## config.mk

```make
export PLATFORM = ihp-sg13g2
export DESIGN_NAME = alu_cmd_sequencer
export DESIGN_NICKNAME = d
export VERILOG_FILES = /design/src/rtl/alu_cmd_sequencer.sv
export SDC_FILE = /design/constraint.sdc
export NUM_CORES = 1
export LEC_CHECK = 0
export BUFFER_PORTS_ARGS = -buffer_cell sg13g2_buf_4
export CORE_MARGIN = 20
export CORE_UTILIZATION = 30
export CTS_BUF_LIST = sg13g2_buf_8
export DETAILED_ROUTE_END_ITERATION = 8
export SLEW_MARGIN = 40
export SYNTH_ARGS = -nofsm -noshare
export SYNTH_HDL_FRONTEND = slang
export SYNTH_SLANG_ARGS = --single-unit
```

## constraint.sdc

```tcl
create_clock -name clk -period 1.3 [get_ports clk]
set_clock_uncertainty 0.1 [all_clocks]
set_input_delay 0 -clock clk [delete_from_list [all_inputs] [get_ports clk]]
set_output_delay 0 -clock clk [all_outputs]
set_load 0.03 [all_outputs]
```

## src/rtl/alu_cmd_sequencer.sv

```systemverilog
// Command FIFO and pin sequencer for tiny_4bit_alu: holds each {op,A,B} on the ALU pins
// for SETTLE cycles, samples uo_out and returns it in order on a valid/ready port.
module alu_cmd_sequencer #(
   parameter int DEPTH  = 4,
   parameter int SETTLE = 2
) (
   input  logic                   clk,
   input  logic                   rst,
   input  logic                   cmd_valid,
   output logic                   cmd_ready,
   input  logic [3:0]             cmd_op,
   input  logic [3:0]             cmd_a,
   input  logic [3:0]             cmd_b,
   output logic [7:0]             alu_ui,
   output logic [7:0]             alu_uio,
   input  logic [7:0]             alu_uo,
   output logic                   rsp_valid,
   input  logic                   rsp_ready,
   output logic [3:0]             rsp_result,
   output logic [3:0]             rsp_flags,
   output logic [3:0]             rsp_op,
   output logic [$clog2(DEPTH):0] level,
   output logic                   busy
);

   localparam int AW = $clog2(DEPTH);
   localparam int LW = AW + 1;
   localparam int CW = $clog2(SETTLE + 1);

   // PASS_B with B=0: harmless to the ALU register file
   localparam logic [7:0] IDLE_UI  = 8'h00;
   localparam logic [7:0] IDLE_UIO = 8'h07;

   typedef enum logic [1:0] {IDLE, DRIVE, RESP} state_t;

   typedef struct packed {
      logic [3:0] op;
      logic [3:0] b;
      logic [3:0] a;
   } cmd_t;

   state_t        state;
   cmd_t          mem [DEPTH];
   cmd_t          head;
   logic [AW-1:0] wr_ptr;
   logic [AW-1:0] rd_ptr;
   logic [CW-1:0] cnt;
   logic          push;
   logic          pop;

   assign cmd_ready = (level < LW'(DEPTH));
   assign push      = cmd_valid && cmd_ready;
   assign pop       = (level != '0) && ((state == IDLE) || ((state == RESP) && rsp_ready));
   assign head      = mem[rd_ptr];
   assign busy      = (state != IDLE) || (level != '0);

   // NOTE: the storage array is deliberately not reset; level guarantees no stale entry is read.
   always_ff @(posedge clk) begin
      if (push) mem[wr_ptr] <= '{op: cmd_op, b: cmd_b, a: cmd_a};
   end

   // NOTE: all state uses non-blocking assignments so every register samples pre-edge values.
   always_ff @(posedge clk or posedge rst) begin
      if (rst) begin
         wr_ptr <= '0;
         rd_ptr <= '0;
         level  <= '0;
      end else begin
         if (push) wr_ptr <= wr_ptr + 1'b1;
         if (pop)  rd_ptr <= rd_ptr + 1'b1;
         level <= level + LW'(push) - LW'(pop);
      end
   end

   always_ff @(posedge clk or posedge rst) begin
      if (rst) begin
         state      <= IDLE;
         cnt        <= '0;
         alu_ui     <= IDLE_UI;
         alu_uio    <= IDLE_UIO;
         rsp_valid  <= 1'b0;
         rsp_result <= '0;
         rsp_flags  <= '0;
         rsp_op     <= '0;
      end else begin
         case (state)
            DRIVE: begin
               if (cnt == CW'(1)) begin
                  rsp_result <= alu_uo[3:0];
                  rsp_flags  <= alu_uo[7:4];
                  rsp_valid  <= 1'b1;
                  alu_ui     <= IDLE_UI;
                  alu_uio    <= IDLE_UIO;
                  state      <= RESP;
               end else begin
                  cnt <= cnt - 1'b1;
               end
            end
            RESP: begin
               if (rsp_ready) begin
                  rsp_valid <= 1'b0;
                  state     <= IDLE;
               end
            end
            default: state <= IDLE;
         endcase

         // NOTE: placed after the case so a back-to-back pop in RESP overrides the IDLE fallback.
         if (pop) begin
            alu_ui  <= {head.b, head.a};
            alu_uio <= {4'b0000, head.op};
            rsp_op  <= head.op;
            cnt     <= CW'(SETTLE);
            state   <= DRIVE;
         end
      end
   end

endmodule

```

## ihp-sg13g2_excerpts/config.mk

```make
# Excerpt of ihp-sg13g2/config.mk
# The design's config.mk overrides what is set with ?=.
export DONT_USE_CELLS += \
sg13g2_lgcp_1 \
sg13g2_sighold \
sg13g2_slgcp_1 \
sg13g2_dfrbp_2
export CORE_MARGIN ?= 17.5
export PLACE_DENSITY ?= 0.65
export MIN_ROUTING_LAYER    ?= Metal2
export MAX_ROUTING_LAYER    ?= Metal5
```

## ihp-sg13g2_excerpts/tech.lef

```lef
# Excerpt of ihp-sg13g2/lef/sg13g2_tech.lef
LAYER Metal2
  TYPE ROUTING ;
  DIRECTION VERTICAL ;
  PITCH 0.48 ;
  WIDTH 0.20 ;
END Metal2
LAYER Metal3
  TYPE ROUTING ;
  DIRECTION HORIZONTAL ;
  PITCH 0.42 ;
  WIDTH 0.20 ;
END Metal3
LAYER Metal4
  TYPE ROUTING ;
  DIRECTION VERTICAL ;
  PITCH 0.48 ;
  WIDTH 0.20 ;
END Metal4
LAYER Metal5
  TYPE ROUTING ;
  DIRECTION HORIZONTAL ;
  PITCH 0.42 ;
  WIDTH 0.20 ;
END Metal5
# Excerpt of ihp-sg13g2/lef/sg13g2_stdcell.lef
SITE CoreSite
  CLASS CORE ;
  SIZE 0.48 BY 3.78 ;
END CoreSite
```

## ihp-sg13g2_excerpts/setRC.tcl

```tcl
# Excerpt of ihp-sg13g2/setRC.tcl
# Resistance in kohm and capacitance in pF, per um of wire. Final timing uses extracted values instead.
set_layer_rc -layer Metal2 -resistance 2.53519E-03 -capacitance 1.69121E-04
set_layer_rc -layer Metal3 -resistance 1.54329E-03 -capacitance 1.82832E-04
set_layer_rc -layer Metal4 -resistance 6.31424E-04 -capacitance 1.66454E-04
set_layer_rc -layer Metal5 -resistance 6.84051E-04 -capacitance 8.57431E-05
set_wire_rc -signal -resistance 2.07259E-03 -capacitance 1.73072E-04
set_wire_rc -clock -resistance 2.48603E-03 -capacitance 1.44812E-04
```

## ihp-sg13g2_excerpts/cells.lib

```liberty
/* An excerpt, not the whole library; the values are those that the flow read. Cells: for some kinds
   of gate, the type with the most instances after synthesis. It also covers part of the worst setup
   path after synthesis. Some of that path's arcs have their delay table, in full. Where several
   tables fit an arc's edges, the slowest sets its delay; tables that set no delay on this path are
   left out. Everything else is left out. */
/* ihp-sg13g2/lib/sg13g2_stdcell_typ_1p20V_25C.lib */
library (sg13g2_stdcell_typ_1p20V_25C) {
  delay_model : table_lookup;
  capacitive_load_unit (1,pf);
  leakage_power_unit : "1pW";
  time_unit : "1ns";
  voltage_unit : "1V";
  input_threshold_pct_fall : 50;
  input_threshold_pct_rise : 50;
  nom_temperature : 25;
  nom_voltage : 1.2;
  output_threshold_pct_fall : 50;
  output_threshold_pct_rise : 50;
  slew_lower_threshold_pct_fall : 20;
  slew_lower_threshold_pct_rise : 20;
  slew_upper_threshold_pct_fall : 80;
  slew_upper_threshold_pct_rise : 80;
  operating_conditions (sg13g2_stdcell_typ_1p20V_25C) {
    process : 1;
    temperature : 25;
    voltage : 1.2;
  }
  lu_table_template (TIMING_DELAY_7x7ds1) {
    variable_1 : input_net_transition;
    variable_2 : total_output_net_capacitance;
  }
  cell (sg13g2_dfrbpq_1) {
    area : 48.9888;
    cell_leakage_power : 510.516;
    pin (Q) {
      direction : "output";
      function : "IQ";
      max_capacitance : 0.3;
      timing () {
        related_pin : "CLK";
        timing_sense : non_unate;
        timing_type : rising_edge;
        cell_fall (TIMING_DELAY_7x7ds1) {
          index_1 ("0.0186, 0.0966, 0.174, 0.3294, 0.6408, 1.263, 2.5074");
          index_2 ("0.001, 0.0234, 0.039, 0.0648, 0.108, 0.18, 0.3");
          values ( \
            "0.154285, 0.209118, 0.243731, 0.300859, 0.396453, 0.555453, 0.820278", \
            "0.191894, 0.246853, 0.281603, 0.338701, 0.434144, 0.593605, 0.857955", \
            "0.217177, 0.272107, 0.306819, 0.363899, 0.459339, 0.618299, 0.883161", \
            "0.253708, 0.308658, 0.343414, 0.400468, 0.495945, 0.654813, 0.919667", \
            "0.304544, 0.359502, 0.394272, 0.451322, 0.546755, 0.705678, 0.97054", \
            "0.373717, 0.428682, 0.463415, 0.520528, 0.615938, 0.774976, 1.03977", \
            "0.460282, 0.51517, 0.549932, 0.607023, 0.702482, 0.861511, 1.12629" \
          );
        }
      }
    }
    pin (CLK) {
      direction : "input";
      capacitance : 0.00276968;
    }
    pin (D) {
      direction : "input";
      capacitance : 0.00141962;
    }
    pin (RESET_B) {
      direction : "input";
      capacitance : 0.00508666;
    }
    ff (IQ,IQN) {
      clear : "RESET_B'";
      clocked_on : "CLK";
      next_state : "D";
    }
  }
  cell (sg13g2_inv_1) {
    area : 5.4432;
    cell_leakage_power : 63.0032;
    pin (Y) {
      direction : "output";
      function : "!(A)";
      max_capacitance : 0.3;
    }
    pin (A) {
      direction : "input";
      capacitance : 0.00286745;
    }
  }
  cell (sg13g2_mux2_1) {
    area : 18.144;
    cell_leakage_power : 246.339;
    pin (X) {
      direction : "output";
      function : "(!S*A0)+(S*A1)";
      max_capacitance : 0.3;
      timing () {
        related_pin : "S";
        timing_sense : negative_unate;
        timing_type : combinational;
        when : "(A0 * !A1)";
        cell_fall (TIMING_DELAY_7x7ds1) {
          index_1 ("0.0186, 0.0966, 0.174, 0.3294, 0.6408, 1.263, 2.5074");
          index_2 ("0.001, 0.0234, 0.039, 0.0648, 0.108, 0.18, 0.3");
          values ( \
            "0.138607, 0.204684, 0.240811, 0.299048, 0.395457, 0.555442, 0.821987", \
            "0.171992, 0.237997, 0.274246, 0.332492, 0.428918, 0.58914, 0.855724", \
            "0.193266, 0.259153, 0.295551, 0.353757, 0.450214, 0.610351, 0.876965", \
            "0.223782, 0.289763, 0.326061, 0.384371, 0.480781, 0.640974, 0.90745", \
            "0.268417, 0.334422, 0.370815, 0.429111, 0.525507, 0.685743, 0.952196", \
            "0.330238, 0.396961, 0.433315, 0.491585, 0.588106, 0.748273, 1.01484", \
            "0.412935, 0.481315, 0.517845, 0.576458, 0.672935, 0.833431, 1.0999" \
          );
        }
      }
    }
    pin (A0) {
      direction : "input";
      capacitance : 0.00278055;
    }
    pin (A1) {
      direction : "input";
      capacitance : 0.00288461;
    }
    pin (S) {
      direction : "input";
      capacitance : 0.00505031;
    }
  }
  cell (sg13g2_nand3_1) {
    area : 9.072;
    cell_leakage_power : 87.1848;
    pin (Y) {
      direction : "output";
      function : "!(A*B*C)";
      max_capacitance : 0.3;
    }
    pin (A) {
      direction : "input";
      capacitance : 0.00287977;
    }
    pin (B) {
      direction : "input";
      capacitance : 0.00300949;
    }
    pin (C) {
      direction : "input";
      capacitance : 0.00297917;
    }
  }
  cell (sg13g2_o21ai_1) {
    area : 9.072;
    cell_leakage_power : 126.64;
    pin (Y) {
      direction : "output";
      function : "!((A1+A2)*B1)";
      max_capacitance : 0.3;
    }
    pin (A1) {
      direction : "input";
      capacitance : 0.00337155;
    }
    pin (A2) {
      direction : "input";
      capacitance : 0.0033406;
    }
    pin (B1) {
      direction : "input";
      capacitance : 0.00320963;
    }
  }
}
```

# [After elaboration in Yosys (flattened, before gate mapping)]
# Memories as Yosys holds them, arrays and structs flattened.
# Index checks and enable logic that the tools add are counted.
[classes] addsub=5 multipliers=0 div=0 n_lt_le_gt_ge=1 eq_ne=8 n_shift=0 mux=18 bitwise=0 reduce_logical=16
[op_table] cell="$mux W8" n=6
[op_table] cell="$mux W2" n=6
[op_table] cell="$reduce_and A2 Y1" n=4
[op_table] cell="$reduce_bool A2 Y1" n=4
[op_table] cell="$ne A2 B2 Y1 const B" n=3
[op_table] cell="$ne A3 B3 Y1 const B" n=2
[op_table] cell="$add A2 B1 Y2 const B" n=2
[op_table] cell="$eq A2 B1 Y1 const B" n=2
[op_table] cell="$mux W1" n=4
[op_table] cell="$pmux W2 S2" n=1
[op_table] cell="$add A3 B1 Y3" n=1
[op_table] cell="$logic_and A1 B1 Y1" n=3
[op_table] cell="$lt A3 B3 Y1 const B" n=1
[op_table] cell="$reduce_and A3 Y1" n=1
[op_table] cell="$reduce_bool A3 Y1" n=1
[op_table] cell="$sub A3 B1 Y3" n=1
[op_table] cell="$eq A2 B2 Y1 const B" n=1
[op_table] cell="$logic_not A2 Y1" n=1
[op_table] cell="$logic_or A1 B1 Y1" n=2
[op_table] cell="$pmux W1 S2" n=1
[op_table] cell="$sub A2 B1 Y2 const B" n=1
[word_totals] register_bits=40 latch_bits=0 ramBits=48 mem_bits_ro=0 input_bits=24 output_inout_bits=34 n_memories=1
[memory_table] memory="mem" depth=4 width=12 read_ports=1 rd_ports_with_merged_regs=0 write_ports=1 line="43" rtl="cmd_t mem [DEPTH];"

# [Longest topological paths before layout]
[depth] ltp_word=6 depth_mapped=6

# [Worst setup path before layout]
# OpenSTA, ideal clock, no wires.
[synth_timing] path_kind="register to register" start="register level[2]" end="memory mem[0][10] in the netlist's numbering" setup_ns=0.122 arrival_ns=0.908 required_time_ns=1.078 path_slack_ns=0.170 stages_incl_launch_ff=6 path_cell_list="dfrbpq_1 > inv_4 > nand2_1 > nor3_2 > buf_8 > mux2_1"
[synth_via] elab_chain_len=4
[synth_lines] element="start, declared" line="22" rtl="output logic [$clog2(DEPTH):0] level,"
[synth_lines] element="start signal, assigned" line="71" rtl="level <= level + LW'(push) - LW'(pop);"
[synth_lines] element="$lt A3 B3 Y1" line="51" rtl="assign cmd_ready = (level < LW'(DEPTH));"
[synth_lines] element="named net cmd_ready" line="10" rtl="output logic cmd_ready,"
[synth_lines] element="$logic_and A1 B1 Y1" line="52" rtl="assign push = cmd_valid && cmd_ready;"
[synth_lines] element="$mux W1" line="59" rtl="if (push) mem[wr_ptr] <= '{op: cmd_op, b: cmd_b, a: cmd_a};"
[synth_lines] element="$mux W1 (not written as such)" line="59"
[synth_lines] element="end, declared" line="43"
# The timed path passes the listed nets, and every way through them passes these cells.

# [Final worst setup path]
[layout_timing] start="register level[2]" end="register alu_ui[5]"
[layout_via] elab_chain_len=4 word_cells_on_any_way=6 cone_classes="mux (1); reduce/logical (5)"
[layout_lines] element="$reduce_bool A3 Y1 (*)" line="53" rtl="assign pop = (level != '0) && ((state == IDLE) || ((state == RESP) && rsp_ready));"
[layout_lines] element="$logic_and A1 B1 Y1 (*)" line="53"
[layout_lines] element="$reduce_bool A2 Y1 (no line)"
[layout_lines] element="$reduce_and A2 Y1 (no line)"
[layout_lines] element="end signal, assigned" line="110" rtl="alu_ui <= {head.b, head.a};"
[layout_lines] element="end, declared" line="14" rtl="output logic [7:0] alu_ui,"
# Every way passes the cells marked *; elsewhere a longest branch is shown, timed or not.
# A chain may end at the register's enable or synchronous reset.

# [The excerpt's cells in the synthesized netlist]
[synth_cell_usage] cell="dfrbpq_1" n=84 area_um2=4115.1
[synth_cell_usage] cell="mux2_1" n=55 area_um2=997.9
[synth_cell_usage] cell="o21ai_1" n=18 area_um2=163.3
[synth_cell_usage] cell="inv_1" n=17 area_um2=92.5
[synth_cell_usage] cell="nand3_1" n=12 area_um2=108.9
[synth_cell_usage] cell="other types (27)" n=80 area_um2=1335.4
[synth_cell_usage] cell="all cells" n=266 area_um2=6813.0

# [Cell delays on the worst setup path before layout]
# OpenSTA, ideal clock, no wires.
[synth_launch] path_kind="register to register" launch_clk_at_ns=0.0000
[synth_path_arcs] cell="dfrbpq_1" arc="CLK to Q" edges="rise to fall" in_slew_ns=0.0000 output_load_pF=0.0555 arc_delay_ns=0.2712 t_out_ns=0.2712
[synth_path_arcs] cell="inv_4" arc="A to Y" edges="fall to rise" in_slew_ns=0.1742 output_load_pF=0.0421 arc_delay_ns=0.0923 t_out_ns=0.3636
[synth_path_arcs] cell="nand2_1" arc="A to Y" edges="rise to fall" in_slew_ns=0.0753 output_load_pF=0.0136 arc_delay_ns=0.1073 t_out_ns=0.4708
[synth_path_arcs] cell="nor3_2" arc="C to Y" edges="fall to rise" in_slew_ns=0.0946 output_load_pF=0.0189 arc_delay_ns=0.1522 t_out_ns=0.6231
[synth_path_arcs] cell="buf_8" arc="A to X" edges="rise to rise" in_slew_ns=0.1601 output_load_pF=0.0510 arc_delay_ns=0.1342 t_out_ns=0.7572
[synth_path_arcs] cell="mux2_1" arc="S to X" edges="rise to fall" in_slew_ns=0.0443 output_load_pF=0.0014 arc_delay_ns=0.1509 t_out_ns=0.9081
[synth_path_end] arrival_ns=0.9081 required_time_ns=1.0784 path_slack_ns=0.1703

==> results.yml <==
run_status:
  status: "finished, violations left"
  violations: "max-fanout violations"
logic_synthesis:
  yosys_warnings: 1
  synth_area_um2: 6813
  avgSynthCellArea_um2: 25.61
  yosysMostFrequentCell: "dfrbpq_1"
  yosysTopAreaCell: "dfrbpq_1"
  synth-seq-cells: 84
  synthCells: 266
  synth_common_cells: "dfrbpq_1 (84), mux2_1 (55), o21ai_1 (18)"
  synth.distinct_cells: 32
  synthTopCellsByArea: "dfrbpq_1 (60%), mux2_1 (15%), mux4_1 (6.7%)"
  yosysSeqAreaShare_pct: 60.40
  synth_top_area_share_pct: 60.40
  ys.flop_type: "dfrbpq_1"
cts:
  root_buffer: "buf_8"
  ctsResizeCount: 0
  cts_buffers: 17
  htree_levels: 4
  clkLatencyLatePin_ps: 230
  clk_path_buf_depth: 2
  clock-sinks: 84
  clk_pin_slew_ps: 30
  cts_tree: "built"
setup_path:
  r2r_start: "level[2]"
  critPathSlowestCell: "dfrbpq_1"
  cp_max_fo: 8
  startpoint_type: "flop"
  crit_path_end_kind: "flop"
  crit_path_start: "level[2]"
  worstPathRequired_ps: 1300
  path_class: "flop to flop"
  path_cells: "nor3_2 > or3_1 > buf_2 > nand3_1 > o21ai_1"
  ff2ff_path_depth: 5
  cp.arrival_ps: 1160
  crit_path_max_incr_delay_ps: 240
hold_path:
  hp-class: "flop to flop"
  worstHoldStart: "alu_uio[2]"
  hold_path_depth: 2
sta:
  rsz0062_at_grt: "no"
  hold_violations: 0
  clock.fmax_ghz: 0.8625
  fin_ws_ps: 140.6
  tightestPinTransition_ps: 238.4
  fin_crit_ps: 1159
  drv_slew: 0
  drv_fanout: 1
  setup_tns_ps: 0
  finalSetupViolCount: 0
  fin_crit_sh_pct: 89.18
  slew_headroom_pct: 90.49
global_route:
  grt_pass1_vias: 2690
  grt_max_degree: 17
  grt_pass1_wl_um: 17730
  antenna_found_initial: 0
  grt_usage_pct: 4.365
  globalRouteOverflowTotal: 0
placement:
  port_buffers: 53
  dp_slack_ps: 123.7
  gp_congestion: 0.5114
  dp_hpwl_um: 8593
floorplanning:
  n_tap_cell: 0
  rows: 39
  initial_utilization_pct: 30.76
  fp.dieW_um: 190.7
  io_pins: 58
  die_area_um2: 36370
  die_y_um: 190.7
  core_area_um2: 22150
route:
  dr_total_vias: 2375
  remaining_drc_errors: 0
  metal2_length_um: 5726
  routed-wl-metal4_um: 166
  dr.first_iter.drc_count: 62
  vias_per_cell: 5.498
  wire_per_inst_um: 26.13
  dr.pass1.iters: 4
  wl_um: 11290
  detail-route-antenna-nets: 0
  dr_wl_metal3_um: 5395
cells_and_area:
  insertedDiodeCount: 0
  final-seq-area_um2: 4115
  drive_above_1_share_pct: 22.92
  finish.utilization_pct: 39.67
  area_growth_pct: 28.95
  nFillCells: 1331
  fin_nets: 446
  multi_input_area_um2: 2302
power:
  p_per_area_nw_per_um2: 1199
  leakagePower_nw: 896.7
  ir_drop_uv: 11600
  power_mw: 10.53
job:
  maxCapViolCount: 0
[logic make-up (layout without fill, tap and decap cells)]
logic type             after synthesis  in the layout  share of synthesized area [%]
AO/OA/AOI/OAI                       21             21                          2.876
multiplexers                        71             71                          22.53
AND/OR/NAND/NOR                     46             46                          6.898
flip-flops                          84             84                          60.40
XOR/XNOR                             7              7                          1.491
other                                2             52                         0.2131
buffers and inverters               35            151                          5.593
[layout by cell type, fill, tap and decap left out, drive strengths merged, types with 3 or more instances in the layout]
cell type	instances
inv	30
tielo	4
nand3	12
nor2	5
dlygate4sd3	23
mux2	59
nand3b	3
mux4	12
buf	98
xnor2	6
nor3	6
tiehi	48
o21ai	18
nand2	8
nor2b	5
dfrbpq	84
[per-layer routing]
| layer | track usage (%) | share of wire (%) | vias to the layer above |
|---|---|---|---|
| Metal1 | - | - | 1275 |
| Metal2 | 10.52 | 51 | 1075 |
| Metal3 | 7.291 | 48 | 25 |
| Metal4 | 0 | 1.5 | 0 |
| Metal5 | 0 | 0 | - |
[what timing repair did]
item	in CTS	in global routing
hold buffers	23	0
setup buffers	0	0
endpoints found under the hold margin	64	0
[final timing paths]
check	end	slack, ps
worst min-delay path	alu_uio[2]	190
max in group asynchronous	alu_ui[0]	350
min in group asynchronous	rsp_flags[3]	350
worst max-delay path	alu_ui[5]	140
worst max register to register	alu_ui[5]	140
worst min register to register	alu_uio[2]	190
[metrics by stage]
stage / cells / hold slack (ps) / cell area, um2
2_1_floorplan: 316 / -18.91 / 7176
3_3_place_gp: 380 / 71.07 / 7943
3_5_place_dp: 380 / 69.62 / 7943
4_1_cts: 432 / 191.4 / 8785
5_1_grt: 432 / 205.1 / 8785
6_report: 432 / 187.2 / 8785
[registers in the layout, indices dropped and copies added, names as in the netlist]
register	flops
mem	48
alu_ui	8
alu_uio	4
rsp_flags	4
rsp_op	4
rsp_result	4
level	3
cnt	2
rd_ptr	2
state	2
wr_ptr	2
rsp_valid	1
[critical path: cells and delay by family (launching register included)]
family                 cells  cell delay, ps
AO/OA/AOI/OAI              1              50
buffers and inverters      1             170
flip-flops                 1             240
AND/OR/NAND/NOR            3             470
[final cells by class]
class	instances	share of cell area [%]
clock inverter	12	0.7435
multi-input combinational	145	26.21
sequential	84	46.84
tie	52	4.296
inverter	18	1.177
timing repair buffer	104	16.17
clock buffer	17	4.564
[where the power goes]
group,internal [mW],switching [mW]
sequential,5.24,0.485
clock,0.979,0.675
combinational,1.81,1.35
total,8.02,2.51
Power figures use the tool's default switching activity.
